The PDK used here is IHP SG13G2 with a modified .lib file: the timing, capacitance and power values were changed, while the .lef, .gds and wire RC files are unchanged. All results below are for the modified .lib, and differ from what the original PDK gives.

==> config.mk <==
export PLATFORM = ihp-sg13g2
export DESIGN_NAME = jtag_ram_arbiter_flat
export DESIGN_NICKNAME = d
export VERILOG_FILES = /design/src/rtl/jtag_ram_arbiter_if.sv /design/src/rtl/jtag_ram_arbiter.sv /design/src/flat_wrapper.sv
export SDC_FILE = /design/constraint.sdc
export NUM_CORES = 1
export LEC_CHECK = 0
export ABC_AREA = 0
export BUFFER_PORTS_ARGS = -buffer_cell sg13g2_buf_2
export CAP_MARGIN = 40
export CORE_ASPECT_RATIO = 2
export CORE_UTILIZATION = 40
export CTS_CLUSTER_DIAMETER = 120
export DETAILED_ROUTE_END_ITERATION = 16
export GPL_TIMING_DRIVEN = 0
export LIB_FILES = /design/modified/sg13g2_stdcell_typ_1p20V_25C.lib
export PLACE_DENSITY = 0.83
export SLEW_MARGIN = 30
export SYNTH_ARGS = -nofsm -noshare
export SYNTH_HDL_FRONTEND = slang
export SYNTH_SLANG_ARGS = --single-unit
==> constraint.sdc <==
create_clock -name clk_p -period 1.05 [get_ports clk_p]
set_input_delay 0.1575 -clock clk_p [delete_from_list [all_inputs] [get_ports clk_p]]
set_output_delay 0.1575 -clock clk_p [all_outputs]
set_load 0.005 [all_outputs]
==> src/rtl/jtag_ram_arbiter_if.sv <==
// Bus bundle between the two debug RAM requesters, the arbiter and the RAM port.
//   a_*      : port A (JTAG bridge) request/response, read or write
//   b_*      : port B (LED/dip display) request/response, read only
//   ram_*    : single synchronous RAM port; ram_rdata valid the cycle after ram_en
// Modport master is the requester/RAM side, slave is the arbiter.
interface jtag_ram_arbiter_if #(
    parameter int ADDR_W = 9,
    parameter int DATA_W = 32
);
    logic              a_valid;
    logic              a_ready;
    logic              a_we;
    logic [31:0]       a_addr;
    logic [DATA_W-1:0] a_wdata;
    logic              a_rsp_valid;
    logic [DATA_W-1:0] a_rsp_rdata;
    logic              a_rsp_err;

    logic              b_valid;
    logic              b_ready;
    logic [31:0]       b_addr;
    logic              b_rsp_valid;
    logic [DATA_W-1:0] b_rsp_rdata;
    logic              b_rsp_err;

    logic              ram_en;
    logic              ram_we;
    logic [ADDR_W-1:0] ram_addr;
    logic [DATA_W-1:0] ram_wdata;
    logic [DATA_W-1:0] ram_rdata;

    modport master (
        output a_valid, a_we, a_addr, a_wdata, b_valid, b_addr, ram_rdata,
        input  a_ready, a_rsp_valid, a_rsp_rdata, a_rsp_err,
        input  b_ready, b_rsp_valid, b_rsp_rdata, b_rsp_err,
        input  ram_en, ram_we, ram_addr, ram_wdata
    );

    modport slave (
        input  a_valid, a_we, a_addr, a_wdata, b_valid, b_addr, ram_rdata,
        output a_ready, a_rsp_valid, a_rsp_rdata, a_rsp_err,
        output b_ready, b_rsp_valid, b_rsp_rdata, b_rsp_err,
        output ram_en, ram_we, ram_addr, ram_wdata
    );
endinterface

==> src/rtl/jtag_ram_arbiter.sv <==
// Round-robin arbiter sharing one port of the 512x32 debug block RAM between
// the JTAG bridge (port A, read/write) and the display reader (port B, read only).
// Each transaction takes IDLE -> ISSUE -> CAPTURE -> IDLE: accepted in IDLE (T),
// RAM strobes driven in ISSUE (T+1), one-cycle response in CAPTURE (T+2).
// Out-of-range addresses and writes while the write permit is off are answered
// with an error and never reach the RAM.
// Ports:
//   clk_p   : system clock, rising edge
//   rstn    : asynchronous active-low reset
//   wr_en   : global write permit (WR switch), sampled at accept
//   bus     : requester A/B handshakes and RAM port (jtag_ram_arbiter_if.slave)
//   cnt_a, cnt_b : accepted requests per port, saturating
//   cnt_err : error responses on either port, saturating
module jtag_ram_arbiter #(
    parameter int ADDR_W = 9,
    parameter int DATA_W = 32,
    parameter int CNT_W  = 16
) (
    input  logic             clk_p,
    input  logic             rstn,
    input  logic             wr_en,
    jtag_ram_arbiter_if.slave bus,
    output logic [CNT_W-1:0] cnt_a,
    output logic [CNT_W-1:0] cnt_b,
    output logic [CNT_W-1:0] cnt_err
);

    localparam logic [1:0] IDLE    = 2'd0;
    localparam logic [1:0] ISSUE   = 2'd1;
    localparam logic [1:0] CAPTURE = 2'd2;

    logic [1:0]        state_r;
    logic              last_b_r;     // 1: port B won the last grant
    logic              gnt_b_r;      // port of the transaction in flight
    logic              we_r;
    logic              range_err_r;
    logic              wr_err_r;
    logic              good_rd_r;

    logic              ram_en_r;
    logic              ram_we_r;
    logic [ADDR_W-1:0] ram_addr_r;
    logic [DATA_W-1:0] ram_wdata_r;

    logic              a_rsp_valid_r;
    logic              a_rsp_err_r;
    logic              b_rsp_valid_r;
    logic              b_rsp_err_r;

    logic [CNT_W-1:0]  cnt_a_r;
    logic [CNT_W-1:0]  cnt_b_r;
    logic [CNT_W-1:0]  cnt_err_r;

    logic              a_ready_s;
    logic              b_ready_s;
    logic              accept_s;
    logic [31:0]       req_addr_s;
    logic              req_we_s;
    logic [DATA_W-1:0] req_wdata_s;
    logic              req_range_err_s;
    logic              req_wr_err_s;

    // Saturating increment: all-ones sticks instead of wrapping.
    function automatic logic [CNT_W-1:0] sat_inc(input logic [CNT_W-1:0] v);
        logic [CNT_W-1:0] r;
        if (&v) begin
            r = v;
        end else begin
            r = v + {{(CNT_W-1){1'b0}}, 1'b1};
        end
        return r;
    endfunction

    // Grant selection in IDLE; on a tie the port that did not win last time goes.
    always_comb begin
        a_ready_s = 1'b0;
        b_ready_s = 1'b0;
        if (state_r == IDLE) begin
            if (bus.a_valid && bus.b_valid) begin
                a_ready_s = last_b_r;
                b_ready_s = ~last_b_r;
            end else begin
                a_ready_s = bus.a_valid;
                b_ready_s = bus.b_valid;
            end
        end else begin
            a_ready_s = 1'b0;
            b_ready_s = 1'b0;
        end
    end

    // Mux the granted request; port B never writes.
    always_comb begin
        accept_s        = a_ready_s | b_ready_s;
        req_addr_s      = b_ready_s ? bus.b_addr : bus.a_addr;
        req_we_s        = a_ready_s & bus.a_we;
        req_wdata_s     = req_we_s ? bus.a_wdata : {DATA_W{1'b0}};
        req_range_err_s = |req_addr_s[31:ADDR_W];
        req_wr_err_s    = req_we_s & ~wr_en;
    end

    // Transaction FSM and per-transaction attributes latched at accept.
    always_ff @(posedge clk_p or negedge rstn) begin
        if (!rstn) begin
            state_r     <= IDLE;
            last_b_r    <= 1'b1;
            gnt_b_r     <= 1'b0;
            we_r        <= 1'b0;
            range_err_r <= 1'b0;
            wr_err_r    <= 1'b0;
        end else begin
            case (state_r)
                IDLE: begin
                    if (accept_s) begin
                        state_r     <= ISSUE;
                        last_b_r    <= b_ready_s;
                        gnt_b_r     <= b_ready_s;
                        we_r        <= req_we_s;
                        range_err_r <= req_range_err_s;
                        wr_err_r    <= req_wr_err_s;
                    end else begin
                        state_r     <= IDLE;
                    end
                end
                ISSUE:   state_r <= CAPTURE;
                CAPTURE: state_r <= IDLE;
                default: state_r <= IDLE;
            endcase
        end
    end

    // RAM strobes: live only for the ISSUE cycle, suppressed for error transactions.
    always_ff @(posedge clk_p or negedge rstn) begin
        if (!rstn) begin
            ram_en_r    <= 1'b0;
            ram_we_r    <= 1'b0;
            ram_addr_r  <= {ADDR_W{1'b0}};
            ram_wdata_r <= {DATA_W{1'b0}};
        end else if ((state_r == IDLE) && accept_s) begin
            ram_en_r    <= ~(req_range_err_s | req_wr_err_s);
            ram_we_r    <= req_we_s & ~req_range_err_s & ~req_wr_err_s;
            ram_addr_r  <= req_addr_s[ADDR_W-1:0];
            ram_wdata_r <= req_wdata_s;
        end else begin
            ram_en_r    <= 1'b0;
            ram_we_r    <= 1'b0;
            ram_addr_r  <= {ADDR_W{1'b0}};
            ram_wdata_r <= {DATA_W{1'b0}};
        end
    end

    // Response flags for the CAPTURE cycle.
    always_ff @(posedge clk_p or negedge rstn) begin
        if (!rstn) begin
            a_rsp_valid_r <= 1'b0;
            a_rsp_err_r   <= 1'b0;
            b_rsp_valid_r <= 1'b0;
            b_rsp_err_r   <= 1'b0;
            good_rd_r     <= 1'b0;
        end else if (state_r == ISSUE) begin
            a_rsp_valid_r <= ~gnt_b_r;
            a_rsp_err_r   <= ~gnt_b_r & (range_err_r | wr_err_r);
            b_rsp_valid_r <= gnt_b_r;
            b_rsp_err_r   <= gnt_b_r & (range_err_r | wr_err_r);
            good_rd_r     <= ~we_r & ~range_err_r & ~wr_err_r;
        end else begin
            a_rsp_valid_r <= 1'b0;
            a_rsp_err_r   <= 1'b0;
            b_rsp_valid_r <= 1'b0;
            b_rsp_err_r   <= 1'b0;
            good_rd_r     <= 1'b0;
        end
    end

    // Debug counters: accepts counted at accept, errors alongside the response.
    always_ff @(posedge clk_p or negedge rstn) begin
        if (!rstn) begin
            cnt_a_r   <= {CNT_W{1'b0}};
            cnt_b_r   <= {CNT_W{1'b0}};
            cnt_err_r <= {CNT_W{1'b0}};
        end else begin
            if (a_ready_s) begin
                cnt_a_r <= sat_inc(cnt_a_r);
            end else begin
                cnt_a_r <= cnt_a_r;
            end
            if (b_ready_s) begin
                cnt_b_r <= sat_inc(cnt_b_r);
            end else begin
                cnt_b_r <= cnt_b_r;
            end
            if ((state_r == ISSUE) && (range_err_r || wr_err_r)) begin
                cnt_err_r <= sat_inc(cnt_err_r);
            end else begin
                cnt_err_r <= cnt_err_r;
            end
        end
    end

    assign bus.a_ready   = a_ready_s;
    assign bus.b_ready   = b_ready_s;
    assign bus.ram_en    = ram_en_r;
    assign bus.ram_we    = ram_we_r;
    assign bus.ram_addr  = ram_addr_r;
    assign bus.ram_wdata = ram_wdata_r;

    // Read data arrives from the RAM during CAPTURE itself, so it is steered
    // straight through to the granted port rather than re-registered.
    assign bus.a_rsp_valid = a_rsp_valid_r;
    assign bus.a_rsp_err   = a_rsp_err_r;
    assign bus.a_rsp_rdata = (a_rsp_valid_r && good_rd_r) ? bus.ram_rdata : {DATA_W{1'b0}};
    assign bus.b_rsp_valid = b_rsp_valid_r;
    assign bus.b_rsp_err   = b_rsp_err_r;
    assign bus.b_rsp_rdata = (b_rsp_valid_r && good_rd_r) ? bus.ram_rdata : {DATA_W{1'b0}};

    assign cnt_a   = cnt_a_r;
    assign cnt_b   = cnt_b_r;
    assign cnt_err = cnt_err_r;

endmodule

==> src/flat_wrapper.sv <==
// flat-port wrapper written by rule: the top's interface ports become plain ports
module jtag_ram_arbiter_flat 
#(
    parameter int ADDR_W = 9,
    parameter int DATA_W = 32,
    parameter int CNT_W  = 16
)
  (clk_p, rstn, wr_en, cnt_a, cnt_b, cnt_err, bus_a_valid, bus_a_we, bus_a_addr, bus_a_wdata, bus_b_valid, bus_b_addr, bus_ram_rdata, bus_a_ready, bus_a_rsp_valid, bus_a_rsp_rdata, bus_a_rsp_err, bus_b_ready, bus_b_rsp_valid, bus_b_rsp_rdata, bus_b_rsp_err, bus_ram_en, bus_ram_we, bus_ram_addr, bus_ram_wdata);
  jtag_ram_arbiter_if #(.ADDR_W(ADDR_W), .DATA_W(DATA_W)) bus_i ();
  input  logic clk_p;
  input  logic rstn;
  input  logic wr_en;
  output logic [CNT_W-1:0] cnt_a;
  output logic [CNT_W-1:0] cnt_b;
  output logic [CNT_W-1:0] cnt_err;
  input wire logic [$bits(bus_i.a_valid)-1:0] bus_a_valid;
  input wire logic [$bits(bus_i.a_we)-1:0] bus_a_we;
  input wire logic [$bits(bus_i.a_addr)-1:0] bus_a_addr;
  input wire logic [$bits(bus_i.a_wdata)-1:0] bus_a_wdata;
  input wire logic [$bits(bus_i.b_valid)-1:0] bus_b_valid;
  input wire logic [$bits(bus_i.b_addr)-1:0] bus_b_addr;
  input wire logic [$bits(bus_i.ram_rdata)-1:0] bus_ram_rdata;
  output wire logic [$bits(bus_i.a_ready)-1:0] bus_a_ready;
  output wire logic [$bits(bus_i.a_rsp_valid)-1:0] bus_a_rsp_valid;
  output wire logic [$bits(bus_i.a_rsp_rdata)-1:0] bus_a_rsp_rdata;
  output wire logic [$bits(bus_i.a_rsp_err)-1:0] bus_a_rsp_err;
  output wire logic [$bits(bus_i.b_ready)-1:0] bus_b_ready;
  output wire logic [$bits(bus_i.b_rsp_valid)-1:0] bus_b_rsp_valid;
  output wire logic [$bits(bus_i.b_rsp_rdata)-1:0] bus_b_rsp_rdata;
  output wire logic [$bits(bus_i.b_rsp_err)-1:0] bus_b_rsp_err;
  output wire logic [$bits(bus_i.ram_en)-1:0] bus_ram_en;
  output wire logic [$bits(bus_i.ram_we)-1:0] bus_ram_we;
  output wire logic [$bits(bus_i.ram_addr)-1:0] bus_ram_addr;
  output wire logic [$bits(bus_i.ram_wdata)-1:0] bus_ram_wdata;
  assign bus_i.a_valid = bus_a_valid;
  assign bus_i.a_we = bus_a_we;
  assign bus_i.a_addr = bus_a_addr;
  assign bus_i.a_wdata = bus_a_wdata;
  assign bus_i.b_valid = bus_b_valid;
  assign bus_i.b_addr = bus_b_addr;
  assign bus_i.ram_rdata = bus_ram_rdata;
  assign bus_a_ready = bus_i.a_ready;
  assign bus_a_rsp_valid = bus_i.a_rsp_valid;
  assign bus_a_rsp_rdata = bus_i.a_rsp_rdata;
  assign bus_a_rsp_err = bus_i.a_rsp_err;
  assign bus_b_ready = bus_i.b_ready;
  assign bus_b_rsp_valid = bus_i.b_rsp_valid;
  assign bus_b_rsp_rdata = bus_i.b_rsp_rdata;
  assign bus_b_rsp_err = bus_i.b_rsp_err;
  assign bus_ram_en = bus_i.ram_en;
  assign bus_ram_we = bus_i.ram_we;
  assign bus_ram_addr = bus_i.ram_addr;
  assign bus_ram_wdata = bus_i.ram_wdata;
  jtag_ram_arbiter #(.ADDR_W(ADDR_W), .DATA_W(DATA_W), .CNT_W(CNT_W)) u_core (.clk_p(clk_p), .rstn(rstn), .wr_en(wr_en), .bus(bus_i), .cnt_a(cnt_a), .cnt_b(cnt_b), .cnt_err(cnt_err));
endmodule
==> ihp-sg13g2_excerpts/config.mk <==
# Excerpt of ihp-sg13g2/config.mk
# The design's config.mk overrides what is set with ?=.
export DONT_USE_CELLS += \
sg13g2_lgcp_1 \
sg13g2_sighold \
sg13g2_slgcp_1 \
sg13g2_dfrbp_2
export CORE_MARGIN ?= 17.5
export PLACE_DENSITY ?= 0.65
export MIN_ROUTING_LAYER    ?= Metal2
export MAX_ROUTING_LAYER    ?= Metal5
==> ihp-sg13g2_excerpts/tech.lef <==
# Excerpt of ihp-sg13g2/lef/sg13g2_tech.lef
LAYER Metal2
  TYPE ROUTING ;
  DIRECTION VERTICAL ;
  PITCH 0.48 ;
  WIDTH 0.20 ;
END Metal2
LAYER Metal3
  TYPE ROUTING ;
  DIRECTION HORIZONTAL ;
  PITCH 0.42 ;
  WIDTH 0.20 ;
END Metal3
LAYER Metal4
  TYPE ROUTING ;
  DIRECTION VERTICAL ;
  PITCH 0.48 ;
  WIDTH 0.20 ;
END Metal4
LAYER Metal5
  TYPE ROUTING ;
  DIRECTION HORIZONTAL ;
  PITCH 0.42 ;
  WIDTH 0.20 ;
END Metal5
# Excerpt of ihp-sg13g2/lef/sg13g2_stdcell.lef
SITE CoreSite
  CLASS CORE ;
  SIZE 0.48 BY 3.78 ;
END CoreSite
==> ihp-sg13g2_excerpts/setRC.tcl <==
# Excerpt of ihp-sg13g2/setRC.tcl
# kohm/um and pF/um, for estimates until the routed wires are extracted.
set_layer_rc -layer Metal2 -resistance 2.53519E-03 -capacitance 1.69121E-04
set_layer_rc -layer Metal3 -resistance 1.54329E-03 -capacitance 1.82832E-04
set_layer_rc -layer Metal4 -resistance 6.31424E-04 -capacitance 1.66454E-04
set_layer_rc -layer Metal5 -resistance 6.84051E-04 -capacitance 8.57431E-05
set_wire_rc -signal -resistance 2.07259E-03 -capacitance 1.73072E-04
set_wire_rc -clock -resistance 2.48603E-03 -capacitance 1.44812E-04
==> ihp-sg13g2_excerpts/modified/cells.lib <==
/* modified .lib (not the original values) */
/* Excerpt of the modified library that the flow read. It holds, for a selection of cell families,
   the type with the most total area after synthesis of the first run. It also covers part of the
   worst setup path after synthesis of the first run. Some of that path's arcs have their delay
   table, with only the index points near the path's slews and loads. Where several tables fit an
   arc's edges, the slowest sets its delay; tables that set no delay on this path are left out.
   Further tables are examples, with their first few index points only. Other cells, attributes and
   tables are omitted. */
/* /design/modified/sg13g2_stdcell_typ_1p20V_25C.lib (modified) */
library (sg13g2_stdcell_typ_1p20V_25C) {
  delay_model : table_lookup;
  capacitive_load_unit (1,pf);
  leakage_power_unit : "1pW";
  time_unit : "1ns";
  voltage_unit : "1V";
  nom_voltage : 1.2;
  power_lut_template (POWER_7x7ds1) {
    variable_1 : input_transition_time;
    variable_2 : total_output_net_capacitance;
  }
  lu_table_template (TIMING_DELAY_7x7ds1) {
    variable_1 : input_net_transition;
    variable_2 : total_output_net_capacitance;
  }
  power_lut_template (passive_POWER_7x1ds1) {
    variable_1 : input_transition_time;
  }
  cell (sg13g2_a21oi_1) {
    area : 9.072;
    cell_leakage_power : 193.466;
    pin (Y) {
      direction : "output";
      function : "!((A1*A2)+B1)";
      max_capacitance : 0.3;
      timing () {
        related_pin : "A1";
        timing_sense : negative_unate;
        timing_type : combinational;
        cell_rise (TIMING_DELAY_7x7ds1) {
          index_1 ("0.0186, 0.0966, 0.174");
          index_2 ("0.001, 0.0234, 0.039");
          values ( \
            "0.0253315, 0.0964996, 0.145117", \
            "0.0392298, 0.114027, 0.162874", \
            "0.0468378, 0.128764, 0.178232" \
          );
        }
      }
    }
    pin (A1) {
      direction : "input";
      capacitance : 0.00235086;
    }
    pin (A2) {
      direction : "input";
      capacitance : 0.0023786;
    }
    pin (B1) {
      direction : "input";
      capacitance : 0.00224507;
    }
  }
  cell (sg13g2_and2_1) {
    area : 9.072;
    cell_leakage_power : 183.021;
    pin (X) {
      direction : "output";
      function : "(A*B)";
      max_capacitance : 0.3;
      timing () {
        related_pin : "A";
        timing_sense : positive_unate;
        timing_type : combinational;
        cell_rise (TIMING_DELAY_7x7ds1) {
          index_1 ("0.0186, 0.0966");
          index_2 ("0.001, 0.0234, 0.039");
          values ( \
            "0.0391155, 0.0796984, 0.105483", \
            "0.0581074, 0.0992645, 0.125004" \
          );
        }
      }
      internal_power () {
        related_pin : "B";
        rise_power (POWER_7x7ds1) {
          index_1 ("0.0186, 0.0966");
          index_2 ("0.001, 0.0234");
          values ( \
            "0.0074695, 0.00785422", \
            "0.00723385, 0.00757823" \
          );
        }
      }
    }
    pin (A) {
      direction : "input";
      capacitance : 0.00226288;
    }
    pin (B) {
      direction : "input";
      capacitance : 0.00225715;
    }
  }
  cell (sg13g2_buf_1) {
    area : 7.2576;
    cell_leakage_power : 202.983;
    pin (X) {
      direction : "output";
      function : "A";
      max_capacitance : 0.3;
      timing () {
        related_pin : "A";
        timing_sense : positive_unate;
        timing_type : combinational;
        cell_rise (TIMING_DELAY_7x7ds1) {
          index_1 ("0.0186, 0.0966, 0.174");
          index_2 ("0.001, 0.0234, 0.039");
          values ( \
            "0.0323056, 0.0749548, 0.103279", \
            "0.0539333, 0.0969982, 0.125369", \
            "0.0674622, 0.111006, 0.139323" \
          );
        }
      }
    }
    pin (A) {
      direction : "input";
      capacitance : 0.00203705;
    }
  }
  cell (sg13g2_dfrbpq_1) {
    area : 48.9888;
    cell_leakage_power : 872.982;
    pin (Q) {
      direction : "output";
      function : "IQ";
      max_capacitance : 0.3;
      timing () {
        related_pin : "CLK";
        timing_sense : non_unate;
        timing_type : rising_edge;
        cell_fall (TIMING_DELAY_7x7ds1) {
          index_1 ("0.0186, 0.0966");
          index_2 ("0.001, 0.0234, 0.039");
          values ( \
            "0.118799, 0.161021, 0.187673", \
            "0.147758, 0.190077, 0.216834" \
          );
        }
      }
    }
    pin (CLK) {
      direction : "input";
      capacitance : 0.0026035;
      internal_power () {
        rise_power (passive_POWER_7x1ds1) {
          index_1 ("0.0186, 0.0966");
          values ( \
            "0.0100526, 0.00970106" \
          );
        }
      }
    }
    pin (D) {
      direction : "input";
      capacitance : 0.00133444;
    }
    pin (RESET_B) {
      direction : "input";
      capacitance : 0.00478146;
    }
    ff (IQ,IQN) {
      clear : "RESET_B'";
      clocked_on : "CLK";
      next_state : "D";
    }
  }
  cell (sg13g2_inv_1) {
    area : 5.4432;
    cell_leakage_power : 81.9042;
    pin (Y) {
      direction : "output";
      function : "!(A)";
      max_capacitance : 0.3;
      timing () {
        related_pin : "A";
        timing_sense : negative_unate;
        timing_type : combinational;
        cell_rise (TIMING_DELAY_7x7ds1) {
          index_1 ("0.0186, 0.0966");
          index_2 ("0.001, 0.0234");
          values ( \
            "0.0143953, 0.0594278", \
            "0.0278834, 0.0891653" \
          );
        }
      }
    }
    pin (A) {
      direction : "input";
      capacitance : 0.00223661;
    }
  }
  cell (sg13g2_mux2_1) {
    area : 18.144;
    cell_leakage_power : 396.606;
    pin (X) {
      direction : "output";
      function : "(!S*A0)+(S*A1)";
      max_capacitance : 0.3;
      timing () {
        related_pin : "S";
        timing_sense : negative_unate;
        timing_type : combinational;
        when : "(A0 * !A1)";
        cell_fall (TIMING_DELAY_7x7ds1) {
          index_1 ("0.0186, 0.0966");
          index_2 ("0.001, 0.0234, 0.039");
          values ( \
            "0.0720756, 0.106436, 0.125222", \
            "0.0894358, 0.123758, 0.142608" \
          );
        }
      }
    }
    pin (A0) {
      direction : "input";
      capacitance : 0.00300299;
    }
    pin (A1) {
      direction : "input";
      capacitance : 0.00311538;
    }
    pin (S) {
      direction : "input";
      capacitance : 0.00545433;
    }
  }
  cell (sg13g2_nand3_1) {
    area : 9.072;
    cell_leakage_power : 118.571;
    pin (Y) {
      direction : "output";
      function : "!(A*B*C)";
      max_capacitance : 0.3;
      timing () {
        related_pin : "B";
        timing_sense : negative_unate;
        timing_type : combinational;
        cell_fall (TIMING_DELAY_7x7ds1) {
          index_1 ("0.0186, 0.0966");
          index_2 ("0.001, 0.0234");
          values ( \
            "0.0330552, 0.116959", \
            "0.0491666, 0.1383" \
          );
        }
      }
    }
    pin (A) {
      direction : "input";
      capacitance : 0.0025054;
    }
    pin (B) {
      direction : "input";
      capacitance : 0.00261826;
    }
    pin (C) {
      direction : "input";
      capacitance : 0.00259188;
    }
  }
  cell (sg13g2_nor3_2) {
    area : 16.3296;
    pin (Y) {
      direction : "output";
      function : "!(A+B+C)";
      max_capacitance : 0.6;
      timing () {
        related_pin : "A";
        timing_sense : negative_unate;
        timing_type : combinational;
        cell_rise (TIMING_DELAY_7x7ds1) {
          index_1 ("0.0186, 0.0966, 0.174");
          index_2 ("0.001, 0.0468");
          values ( \
            "0.0607437, 0.238826", \
            "0.0825546, 0.262628", \
            "0.0955042, 0.281539" \
          );
        }
      }
    }
    pin (A) {
      direction : "input";
      capacitance : 0.00455016;
    }
    pin (B) {
      direction : "input";
      capacitance : 0.00454392;
    }
    pin (C) {
      direction : "input";
      capacitance : 0.00440176;
    }
  }
  cell (sg13g2_nor4_1) {
    area : 10.8864;
    cell_leakage_power : 96.7689;
    pin (Y) {
      direction : "output";
      function : "!(A+B+C+D)";
      max_capacitance : 0.3;
    }
    pin (A) {
      direction : "input";
      capacitance : 0.00235953;
    }
    pin (B) {
      direction : "input";
      capacitance : 0.00237237;
    }
    pin (C) {
      direction : "input";
      capacitance : 0.00234814;
    }
    pin (D) {
      direction : "input";
      capacitance : 0.00223775;
    }
  }
  cell (sg13g2_o21ai_1) {
    area : 9.072;
    cell_leakage_power : 235.55;
    pin (Y) {
      direction : "output";
      function : "!((A1+A2)*B1)";
      max_capacitance : 0.3;
      timing () {
        related_pin : "A1";
        timing_sense : negative_unate;
        timing_type : combinational;
        cell_rise (TIMING_DELAY_7x7ds1) {
          index_1 ("0.0186, 0.0966");
          index_2 ("0.001, 0.0234, 0.039");
          values ( \
            "0.0421101, 0.140885, 0.20852", \
            "0.0600694, 0.1613, 0.229113" \
          );
        }
      }
    }
    pin (A1) {
      direction : "input";
      capacitance : 0.00259609;
    }
    pin (A2) {
      direction : "input";
      capacitance : 0.00257226;
    }
    pin (B1) {
      direction : "input";
      capacitance : 0.00247142;
    }
  }
  cell (sg13g2_or2_1) {
    area : 9.072;
    cell_leakage_power : 127.533;
    pin (X) {
      direction : "output";
      function : "(A+B)";
      max_capacitance : 0.3;
      timing () {
        related_pin : "A";
        timing_sense : positive_unate;
        timing_type : combinational;
        cell_rise (TIMING_DELAY_7x7ds1) {
          index_1 ("0.0186, 0.0966, 0.174");
          index_2 ("0.001, 0.0234, 0.039");
          values ( \
            "0.0343837, 0.074628, 0.101122", \
            "0.0570535, 0.0976171, 0.124144", \
            "0.0716732, 0.112767, 0.139268" \
          );
        }
      }
    }
    pin (A) {
      direction : "input";
      capacitance : 0.00224656;
    }
    pin (B) {
      direction : "input";
      capacitance : 0.00209038;
    }
  }
  cell (sg13g2_xnor2_1) {
    area : 14.5152;
    cell_leakage_power : 253.197;
    pin (Y) {
      direction : "output";
      function : "!(A^B)";
      max_capacitance : 0.3;
      timing () {
        related_pin : "A";
        timing_sense : non_unate;
        timing_type : combinational;
        cell_rise (TIMING_DELAY_7x7ds1) {
          index_1 ("0.0186, 0.0966, 0.174");
          index_2 ("0.001, 0.0234, 0.039");
          values ( \
            "0.0495005, 0.169638, 0.251476", \
            "0.0745634, 0.198911, 0.28108", \
            "0.090133, 0.224194, 0.307073" \
          );
        }
      }
      internal_power () {
        related_pin : "B";
        rise_power (POWER_7x7ds1) {
          index_1 ("0.0186, 0.0966");
          index_2 ("0.001, 0.0234");
          values ( \
            "0.00525008, 0.00522826", \
            "0.00502753, 0.00513158" \
          );
        }
      }
    }
    pin (A) {
      direction : "input";
      capacitance : 0.00590288;
    }
    pin (B) {
      direction : "input";
      capacitance : 0.00534273;
    }
  }
}
(results with the modified .lib)
# Yosys cells after proc, flatten, opt, wreduce, memory -nomap -nowiden
# Cells that the tools add are included.
# totals
ff_bits,103
# classes
addsub,3
eq_ne,1
n_mux,19
bitwise,23
n_reduce_logical,15
# ops
cell,count
$mux 32,5
$add 16x1->16 const B,3
$reduce_and 16->1,3
$reduce_or 23->1,1
$mux 1,12
$not 1->1,12
$mux 9,1
$and 1x1->1,8
$reduce_and 2->1,4
$logic_and 1x1->1,5
$pmux 2 s2,1
$or 1x1->1,3
$eq 2x1->1 const B,1
$logic_not 2->1,1
$logic_or 1x1->1,1

# Longest topological paths before layout
# Gate-level depths: netlist of the first run.
# logic_depth
ltp_word,9
ltp_mapped,7
depth_no_buf,6

# Worst setup path after synthesis of the first run
# Ideal clock, no wire load.
# synth_path
path_kind,reg-to-reg
startpoint,reg u_core.state_r[0]
endpoint,"reg u_core.cnt_a_r[14], in the netlist u_core.cnt_a[14]"
setup_ps,90
t_arrival_ps,644
t_required_ps,960
slack_ps,317
stages_incl_launch_ff,6
n_path_buf,0
period_less_slack_ps,733
cell_sequence,dfrbpq_1 nor2_2 nand3_1 nor3_2 nor2b_1 mux2_1
# synth_via
elab_chain_cells,3
# synth_lines
element,line,source
start: declaration,jtag_ram_arbiter.sv:32,logic [1:0] state_r;
start signal: assignment,jtag_ram_arbiter.sv:105,state_r <= IDLE;
start signal: assignment,jtag_ram_arbiter.sv:115,state_r <= ISSUE;
start signal: assignment,jtag_ram_arbiter.sv:122,state_r <= IDLE;
$logic_not 2->1,jtag_ram_arbiter.sv:78,if (state_r == IDLE) begin
$mux 1,jtag_ram_arbiter.sv:78,
$reduce_and 2->1 (no source line),-,
end signal: assignment,jtag_ram_arbiter.sv:178,cnt_a_r <= {CNT_W{1'b0}};
end signal: assignment,jtag_ram_arbiter.sv:183,cnt_a_r <= sat_inc(cnt_a_r);
end signal: assignment,jtag_ram_arbiter.sv:185,cnt_a_r <= cnt_a_r;
end: declaration,jtag_ram_arbiter.sv:50,logic [CNT_W-1:0] cnt_a_r;
# No other way between the ends.
# A chain may end at the register's enable or synchronous reset.

# Final worst setup path of the first run
# layout_path
startpoint,reg u_core.state_r[0]
endpoint,out bus_b_ready
# layout_via
elab_chain_cells,2
# layout_lines
element,line,source
$logic_not 2->1,jtag_ram_arbiter.sv:78,
$mux 1,jtag_ram_arbiter.sv:78,
end: declaration,flat_wrapper.sv:27,output wire logic [$bits(bus_i.b_ready)-1:0] bus_b_ready;
# No other way between the ends.

# Cells and area after synthesis of the first run, for the excerpt's cell types
# synth_cells_by_type
cell,count,area_um2
dfrbpq_1,103,5045.8
and2_1,108,979.8
xnor2_1,15,217.7
a21oi_1,18,163.3
nor4_1,14,152.4
mux2_1,8,145.2
nand3_1,16,145.2
inv_1,19,103.4
buf_1,14,101.6
nor3_2,6,98.0
o21ai_1,4,36.3
or2_1,3,27.2
types not in the excerpt (16),102,1030.2
all cells,430,8246.1

# Slew, load and delay along the worst setup path after synthesis of the first run
# Ideal clock, no wire load.
# synth_path_start
path_kind,reg-to-reg
launch_clk_at_ns,0.0000
# synth_path_arcs
cell,arc,edge_in_out,input_transition_ns,output_load_pF,arc_delay_ns
dfrbpq_1,CLK to Q,rise to fall,0.0000,0.0072,0.1235
nor2_2,A to Y,fall to rise,0.0247,0.0102,0.0600
nand3_1,B to Y,rise to fall,0.0524,0.0207,0.1159
nor3_2,A to Y,fall to rise,0.1183,0.0123,0.1310
nor2b_1,B_N to Y,rise to rise,0.1022,0.0077,0.1274
mux2_1,S to X,rise to fall,0.0791,0.0013,0.0861
# synth_path_end
t_arrival_ns,0.6439
t_required_ns,0.9604
slack_ns,0.3165

(results with the modified .lib)
==> run metrics, run 1 <==
Max-Cap Viols 0; Die W 137 um; Max VDD drop 8.39 mV; status finished, violations left; Worst Setup End Kind output port; H-tree depth 4; GR Util All Layers 9.12%; worst hold path class input port to register; Post-Synthesis Cells 430; total nets after synthesis 564; Mapped Area 8250 um^2; Final Cycle Share 88.6%; DR pass1 iterations 4; DRT antenna net count 0; Sw Pwr 2.12 mW; failing checks max-fanout violations; antenna cell count 0; flop-to-flop setup slack 0.14 ns; worst reg-to-reg path cell count 5; max-fanout violation count 1; Synth area leader dfrbpq_1; sequential fraction of the synthesis area 61.2%; Leakage 1100 nW; Area Overhead vs Synth 45.1%; initial antenna violation count 0; final wirelength 23000 um; # Taps 0; share of cells above drive strength 1 42.6%; Die Height 238 um; critical path data required time 0.89 ns; hold buffer count at cts 0; worst setup margin 0.120 ns; final setup vio count 0; Rel. slew slack 89.9%; FF-to-FF End u_core.cnt_err[6]; Hold Vio Cnt, Final 0; crit-path max FO 8; Syn Area/Cell 19.2 um^2; minimum clock period 0.930 ns; sequential power share 58.8%; row count 53; combinational power share 13.2%; total CTS buffers 17; top cell type's share of synthesized area 61.2%; first-pass GRT wire length 32500 um; post-DP HPWL 19500 um; Initial Util 40.8%; Clock Sinks 103; crit path from u_core.state_r[0]; Placer Congestion 0.548; IO Count 295; post-synthesis cell type count 28; top post-synthesis cells by area dfrbpq_1, and2_1, xnor2_1; fmax 1080 MHz; Final Cell Area 12000 um^2; WL/cell 29.4 um; P_int 8.12 mW; vias per inst 5.35; Hold Path End u_core.bus.ram_wdata[28]; clk_skew 0.00456 ns; Worst-Margin Slew 0.253 ns; Hold Crit Start bus_a_wdata[28]; First DRT Iteration DRCs 178; unrepaired setup endpoints after global routing false; Pins Over Slew Limit 0; Reg-to-Reg Start u_core.cnt_err[8]; DP Worst Slack 0.0604 ns; largest net degree at the start of global routing 17; clock buffer depth 2; number of global-route vias before repair 4248; hold path cells 2; total gr overflow 0; Worst Path Class, Setup register to output port; CORE AREA 20200 um^2; Worst Setup Start Kind register; total number of vias 4174; CTS tree built; Seq cells post-synth 103; CTS clk-pin slew, worst paths 0.02 ns; pwr/cell area 855 nW/um^2; Port Buffers 294; drt drc 0; DIE AREA 32500 um^2; nets 907; Worst-Skew Late Latency 0.17 ns; clock network power share 28.0%; root buffer cell buf_8; CP arrival 0.77 ns; switch share 20.7%; Yosys warnings 1; placed cell area 11100 um^2
per-layer routing:
metal	part of all wire [%]	GRT usage, %	routed length, um
Metal2	49	22.1	11200
Metal5	0	0	0
Metal3	49	14.8	11300
Metal4	2.2	0.109	516
synthesized netlist by cell type:
library cell,n
and2_1,108
dfrbpq_1,103
inv_1,19
nand2_1,19
a21oi_1,18
nor2_1,17
nand3_1,16
xnor2_1,15
buf_1,14
nor4_1,14
nand4_1,11
a22oi_1,10
xor2_1,10
nor3_1,9
mux2_1,8
and4_1,6
nor3_2,6
a21o_1,5
nor2b_1,5
nand2b_1,4
o21ai_1,4
or2_1,3
and3_1,1
buf_2,1
nand3b_1,1
nor2_2,1
nor4_2,1
or4_1,1
cell families (layout without fill, tap and decap cells):
group | Yosys count | in the layout | synth area share [%]
AOI/OAI and AO/OA | 37 | 37 | 4.51
xor gates and xnor gates | 25 | 25 | 4.40
buffers and inverters | 34 | 384 | 2.60
DFF | 103 | 103 | 61.2
muxes | 8 | 8 | 1.76
and+or+nand+nor | 223 | 223 | 25.5
critical path, stage by stage (launching register included):
cell      delay, ns
dfrbpq_1       0.13
nor2_2         0.08
nand3_1        0.06
buf_2          0.09
inv_2          0.08
buf_2          0.09
buf_2          0.06
through the flow:
stage / hold slack [ns] / TNS, ns / cells / power, mW / utilization [%]
2_1_floorplan: 0.178 / 0 / 430 / 6.52 / -
3_3_place_gp: 0.188 / -2.60 / 724 / 7.31 / 54.0
3_5_place_dp: 0.191 / 0 / 754 / 7.41 / 55.1
4_1_cts: 0.0625 / 0 / 780 / 10.3 / 59.3
5_1_grt: 0.0559 / 0 / 780 / 10.7 / 59.3
6_report: 0.0798 / 0 / 780 / 10.2 / 59.3
area by class of cell:
cell class | instances | area (um^2)
fill | 1131 | 8230
multi-input combinational | 293 | 2990
clock buffer | 26 | 831
buffer | 14 | 105
sequential | 103 | 5050
timing repair buffer | 325 | 2890
inverter | 19 | 105
layout by cell type, fill, tap and decap left out, drive strengths merged:
cell / Yosys / layout
o21ai: 4 / 4
and3: 1 / 1
inv: 19 / 19
dfrbpq: 103 / 103
nand3: 16 / 16
and2: 108 / 108
or4: 1 / 1
mux2: 8 / 8
and4: 6 / 6
nor3: 15 / 15
a21o: 5 / 5
or2: 3 / 3
nand4: 11 / 11
nor2: 18 / 18
a21oi: 18 / 18
a22oi: 10 / 10
nand3b: 1 / 1
nor2b: 5 / 5
nand2b: 4 / 4
nand2: 19 / 19
xor2: 10 / 10
xnor2: 15 / 15
buf: 15 / 365
nor4: 15 / 15
sequential cells by signal, summed over array words and instances, names as in the netlist:
name,count
u_core.bus.ram_wdata,32
u_core.cnt_a,16
u_core.cnt_b,16
u_core.cnt_err,16
u_core.bus.ram_addr,9
u_core.state_r,2
u_core.bus.a_rsp_err,1
u_core.bus.a_rsp_valid,1
u_core.bus.b_rsp_err,1
u_core.bus.b_rsp_valid,1
u_core.bus.ram_en,1
u_core.bus.ram_we,1
u_core.gnt_b_r,1
u_core.good_rd_r,1
u_core.last_b_r,1
u_core.range_err_r,1
u_core.we_r,1
u_core.wr_err_r,1
what timing repair did:
item / in CTS / in global routing
hold endpoints to repair: 0 / 0
endpoints found under the setup margin: 1 / 15
pin swaps: 0 / 1
resized for setup: 3 / 0
setup buffers: 0 / 1
worst max-delay path by stage:
stage / to / slack, ns / depth (start not counted)
final: bus_b_ready / 0.12 / 6
after global placement: u_core.cnt_a[8] / -0.07 / 1
after floorplan: u_core.cnt_a[14] / 0.32 / 5
after detailed placement: u_core.bus.ram_wdata[24] / 0.06 / 8
after CTS: bus_b_ready / 0.01 / 7
after global routing: bus_b_ready / 0.002 / 6
power by group through the flow:
stage | clock [mW] | combinational [mW] | sequential [mW]
2_1_floorplan | 0 | 0.515 | 6.00
3_5_place_dp | 0 | 1.37 | 6.04
4_1_cts | 2.92 | 1.38 | 6.02
5_1_grt | 3.06 | 1.53 | 6.07
6_report | 2.87 | 1.35 | 6.02
3_3_place_gp | 0 | 1.28 | 6.03
(Power assumes the default switching activity.)
==> inputs of run 2 (changes only) <==
==> constraint.sdc (replaced) <==
create_clock -name clk_p -period 1.2 [get_ports clk_p]
set_input_delay 0.18 -clock clk_p [delete_from_list [all_inputs] [get_ports clk_p]]
set_output_delay 0.18 -clock clk_p [all_outputs]
set_load 0.005 [all_outputs]
(results with the modified .lib)
==> run metrics, run 2 (synthesis results as in run 1) <==
Worst Path Class, Setup register to output port; Port Buffers 294; H-tree depth 4; Die Height 238 um; GR Util All Layers 9.10%; fmax 933 MHz; unrepaired setup endpoints after global routing false; WL/cell 29.4 um; largest net degree at the start of global routing 17; Worst Setup Start Kind register; nets 907; pwr/cell area 748 nW/um^2; Leakage 1100 nW; first-pass GRT wire length 32500 um; clock buffer depth 2; Hold Vio Cnt, Final 0; share of cells above drive strength 1 42.4%; DR pass1 iterations 4; CTS tree built; total CTS buffers 17; status finished, violations left; Pins Over Slew Limit 0; CORE AREA 20200 um^2; number of global-route vias before repair 4249; vias per inst 5.35; CP arrival 0.89 ns; # fillers 1132; IO Count 295; most frequent cells in the layout buf_2, and2_1, dfrbpq_1, buf_1, nand2_1; clk_skew 0.00449 ns; Placer Congestion 0.548; CTS clk-pin slew, worst paths 0.02 ns; final wirelength 23000 um; Area Overhead vs Synth 45.1%; drt drc 0; Max VDD drop 7.34 mV; antenna cell count 0; total gr overflow 0; Clock Sinks 103; post-DP HPWL 19500 um; final setup TNS 0 ns; dpl cells 754; First DRT Iteration DRCs 188; failing checks max-fanout violations; commonest non-fill, non-tap cell in the layout buf_2; final core occ 59.3%; Finished Layout Cells 780; DIE AREA 32500 um^2; crit-path max FO 8; Final Cycle Share 89.4%; Worst Setup End Kind output port; root buffer cell buf_8; row count 53; Worst-Margin Slew 0.253 ns; # Taps 0; crit-path cells nor2_2, nand3_1, buf_1, inv_2, buf_1, buf_2, buf_2; Initial Util 40.8%; initial antenna violation count 0; final setup vio count 0; Rel. slew slack 89.9%; CP peak stage delay 0.13 ns; DRT antenna net count 0; critical path data required time 1.02 ns; worst hold path class input port to register; max FFs per register 32; max-fanout violation count 1; hold buffer count at cts 0; flop-to-flop setup slack 0.24 ns; minimum clock period 1.07 ns; Worst-Skew Late Latency 0.17 ns; slowest CP cell dfrbpq_1; Max-Cap Viols 0; total number of vias 4176; setup bufs post-CTS 0; Die W 137 um
run 2: critical path: cells and delay by family, from the launching register on:
| kind | cells | cell delay [ns] |
|---|---|---|
| buffers and inverters | 5 | 0.44 |
| and+or+nand+nor | 2 | 0.14 |
| DFF | 1 | 0.13 |
run 2: layout make-up:
type,instances,area (um^2),area share (%)
flip-flops and latches,103,5050,42.2
multi-input cells,293,2990,25.0
repair buffers,324,2890,24.1
clock buffers,26,831,6.94
plain buffers,15,111,0.925
inverters,19,105,0.879
run 2: path summary, 6_finish.rpt:
| kind | from | endpoint | cells past startpoint |
|---|---|---|---|
| setup / recovery | u_core.state_r[0] | bus_b_ready | 7 |
| hold reg to reg | u_core.we_r | u_core.good_rd_r | 1 |
| setup reg to reg | u_core.state_r[0] | u_core.bus.ram_wdata[24] | 8 |
| min in group asynchronous | rstn | u_core.cnt_a[9] | 3 |
| hold / removal | bus_a_wdata[28] | u_core.bus.ram_wdata[28] | 2 |
| max in group asynchronous | rstn | u_core.bus.ram_wdata[20] | 5 |
run 2: layer usage:
layer   routed length [um]  up-vias  GRT usage [%]
Metal1                   -     2222              -
Metal2               11300     1882           22.2
Metal3               11300       72           14.7
Metal4                 387        0          0.109
Metal5                   0        -              0
run 2: what timing repair did:
action | 4_1_cts | 5_1_grt
setup endpoints to repair | 1 | 1
resized for setup | 1 | 1
pin swaps | 0 | 0
run 2: stage by stage:
step	setup slack, ns	hold WS, ns	area (um^2)	power (mW)
finish	0.128	0.102	12000	8.96
CTS	0.0486	0.0850	12000	9.03
detailed placement	0.170	0.191	11100	6.48
global route	0.00284	0.0784	12000	9.33
global placement	0.0555	0.188	10900	6.40
floorplan	0.462	0.178	8250	5.70
run 2: power breakdown:
group / switching (mW) / internal (mW)
Clock: 0.942 / 1.57
Sequential: 0.257 / 5.01
Combinational: 0.657 / 0.524
Total: 1.86 / 7.10
==> inputs of run 3 (changes only) <==
--- a/config.mk
+++ b/config.mk
@@ -9,12 +9,12 @@
 export BUFFER_PORTS_ARGS = -buffer_cell sg13g2_buf_2
 export CAP_MARGIN = 40
 export CORE_ASPECT_RATIO = 2
-export CORE_UTILIZATION = 40
+export CORE_UTILIZATION = 49
 export CTS_CLUSTER_DIAMETER = 120
 export DETAILED_ROUTE_END_ITERATION = 16
 export GPL_TIMING_DRIVEN = 0
 export LIB_FILES = /design/modified/sg13g2_stdcell_typ_1p20V_25C.lib
-export PLACE_DENSITY = 0.83
+export PLACE_DENSITY = 0.95
 export SLEW_MARGIN = 30
 export SYNTH_ARGS = -nofsm -noshare
 export SYNTH_HDL_FRONTEND = slang
(results with the modified .lib)
==> run metrics, run 3 (synthesis results as in run 1) <==
drt drc 0; Worst-Skew Late Latency 0.17 ns; final setup vio count 0; Sw Pwr 1.92 mW; combinational power share 13.6%; Area Overhead vs Synth 45.2%; final wirelength 24600 um; first-pass GRT wire length 35200 um; Max-Cap Viols 0; placed cell area 11100 um^2; # Taps 0; DRT antenna net count 0; DIE AREA 27700 um^2; clock network power share 27.7%; switch share 21.3%; Worst Path Class, Setup register to output port; Port Buffers 294; commonest non-fill, non-tap cell in the layout buf_2; crit-path max FO 8; row count 48; worst reg-to-reg path cell count 5; max-fanout violation count 1; sequential power share 58.7%; DP Worst Slack 0.179 ns; Reg-to-Reg Start u_core.cnt_err[0]; number of global-route vias before repair 4377; pwr/cell area 754 nW/um^2; Crit path top cell by count buf_1; antenna cell count 0; Placer Congestion 0.561; initial antenna violation count 0; largest net degree at the start of global routing 17; failing checks max-fanout violations; worst setup margin 0.110 ns; Hold Path End u_core.bus.ram_wdata[24]; WL/cell 31.5 um; Worst-Margin Slew 0.239 ns; total gr overflow 0; Worst Setup Start Kind register; CTS clk-pin slew, worst paths 0.02 ns; GR Util All Layers 11.9%; final setup TNS 0 ns; root buffer cell buf_8; Leakage 714 nW; Die W 127 um; CORE AREA 16500 um^2; H-tree depth 4; Seq. cell area 5050 um^2; critical path data required time 1.02 ns; CP peak stage delay 0.13 ns; Worst Setup End Kind output port; Final Cycle Share 90.8%; CTS tree built; slowest CP cell dfrbpq_1; most frequent cells in the layout buf_2, and2_1, dfrbpq_1, buf_1, nand2_1; unrepaired setup endpoints after global routing false; FF-to-FF End u_core.cnt_err[9]; post-DP HPWL 20600 um; DR pass1 iterations 5; hold path cells 2; total number of vias 4495; fmax 917 MHz; Pins Over Slew Limit 0; Clock Sinks 103; IO Count 295; total CTS buffers 17; P_int 7.10 mW; status finished, violations left; nets 908; clk_skew 0.00343 ns; Die Height 218 um; First DRT Iteration DRCs 350; max FFs per register 32; flop-to-flop setup slack 0.31 ns; Max VDD drop 8.00 mV; Rel. slew slack 90.5%; Hold Crit Start bus_a_wdata[24]; crit-path cells nor2_2, nand3_1, buf_1, inv_2, buf_1, buf_1, buf_2; hold buffer count at cts 0; share of cells above drive strength 1 42.3%; worst hold path class input port to register; Initial Util 49.8%; minimum clock period 1.09 ns; CP arrival 0.91 ns; footprint of the multi-input gates 2990 um^2; Hold Vio Cnt, Final 0; clock buffer depth 2; vias per inst 5.76; Final Cell Area 12000 um^2; # fillers 702
==> run 3: changes by cell type in the layout (fill, tap and decap cells not counted), sizes merged <==
cell / delta
buf: +1
==> run 3: worst max path at each step <==
stage / end / cells past startpoint / start
2_1_floorplan: u_core.cnt_a[14] / 5 / bus_b_valid
3_5_place_dp: u_core.bus.ram_wdata[26] / 9 / bus_b_valid
5_1_grt: bus_b_ready / 7 / u_core.state_r[0]
4_1_cts: bus_a_ready / 6 / u_core.state_r[0]
6_report: bus_b_ready / 7 / u_core.state_r[0]
3_3_place_gp: u_core.cnt_a[7] / 1 / rstn
==> run 3: worst max-delay path: cells and delay by family, from the launching register on <==
family | cells | cell delay (ns)
and+or+nand+nor | 2 | 0.14
DFF | 1 | 0.13
buffers and inverters | 5 | 0.45
==> run 3: per-stage QoR <==
| step | power [mW] | hold slack [ns] | utilization, % | instances |
|---|---|---|---|---|
| 2_1_floorplan | 5.70 | 0.178 | - | 430 |
| 3_3_place_gp | 6.37 | 0.186 | 66.0 | 724 |
| 3_5_place_dp | 6.52 | 0.187 | 67.2 | 753 |
| 4_1_cts | 9.05 | 0.0874 | 72.2 | 779 |
| 5_1_grt | 9.35 | 0.0848 | 72.3 | 781 |
| 6_report | 9.02 | 0.102 | 72.3 | 781 |
==> run 3: metal layers <==
layer | share of wire, % | vias to the layer above | global-route usage, % | routed length [um]
Metal1 | - | 2222 | - | -
Metal2 | 52 | 2064 | 32.0 | 12700
Metal3 | 43 | 207 | 16.7 | 10600
Metal4 | 5.2 | 2 | 0.636 | 1290
Metal5 | 0.049 | - | 0 | 12
==> run 3: what timing repair did <==
item | 4_1_cts | 5_1_grt
resized for setup | 0 | 1
endpoints found under the setup margin | 0 | 2
setup buffers | 0 | 2
==> run 3: cell type report <==
class	count	share of cell area, %
Timing Repair Buffer	325	24.2
Inverter	19	0.879
Buffer	15	0.925
Multi-Input combinational cell	293	24.9
Clock buffer	26	6.94
Sequential cell	103	42.1
==> run 3: power groups by stage <==
stage	combinational (mW)	sequential (mW)	clock, mW
after floorplan	0.451	5.25	0
after global placement	1.11	5.26	0
after detailed placement	1.22	5.30	0
after CTS	1.23	5.29	2.54
after global routing	1.37	5.34	2.64
final	1.23	5.29	2.50
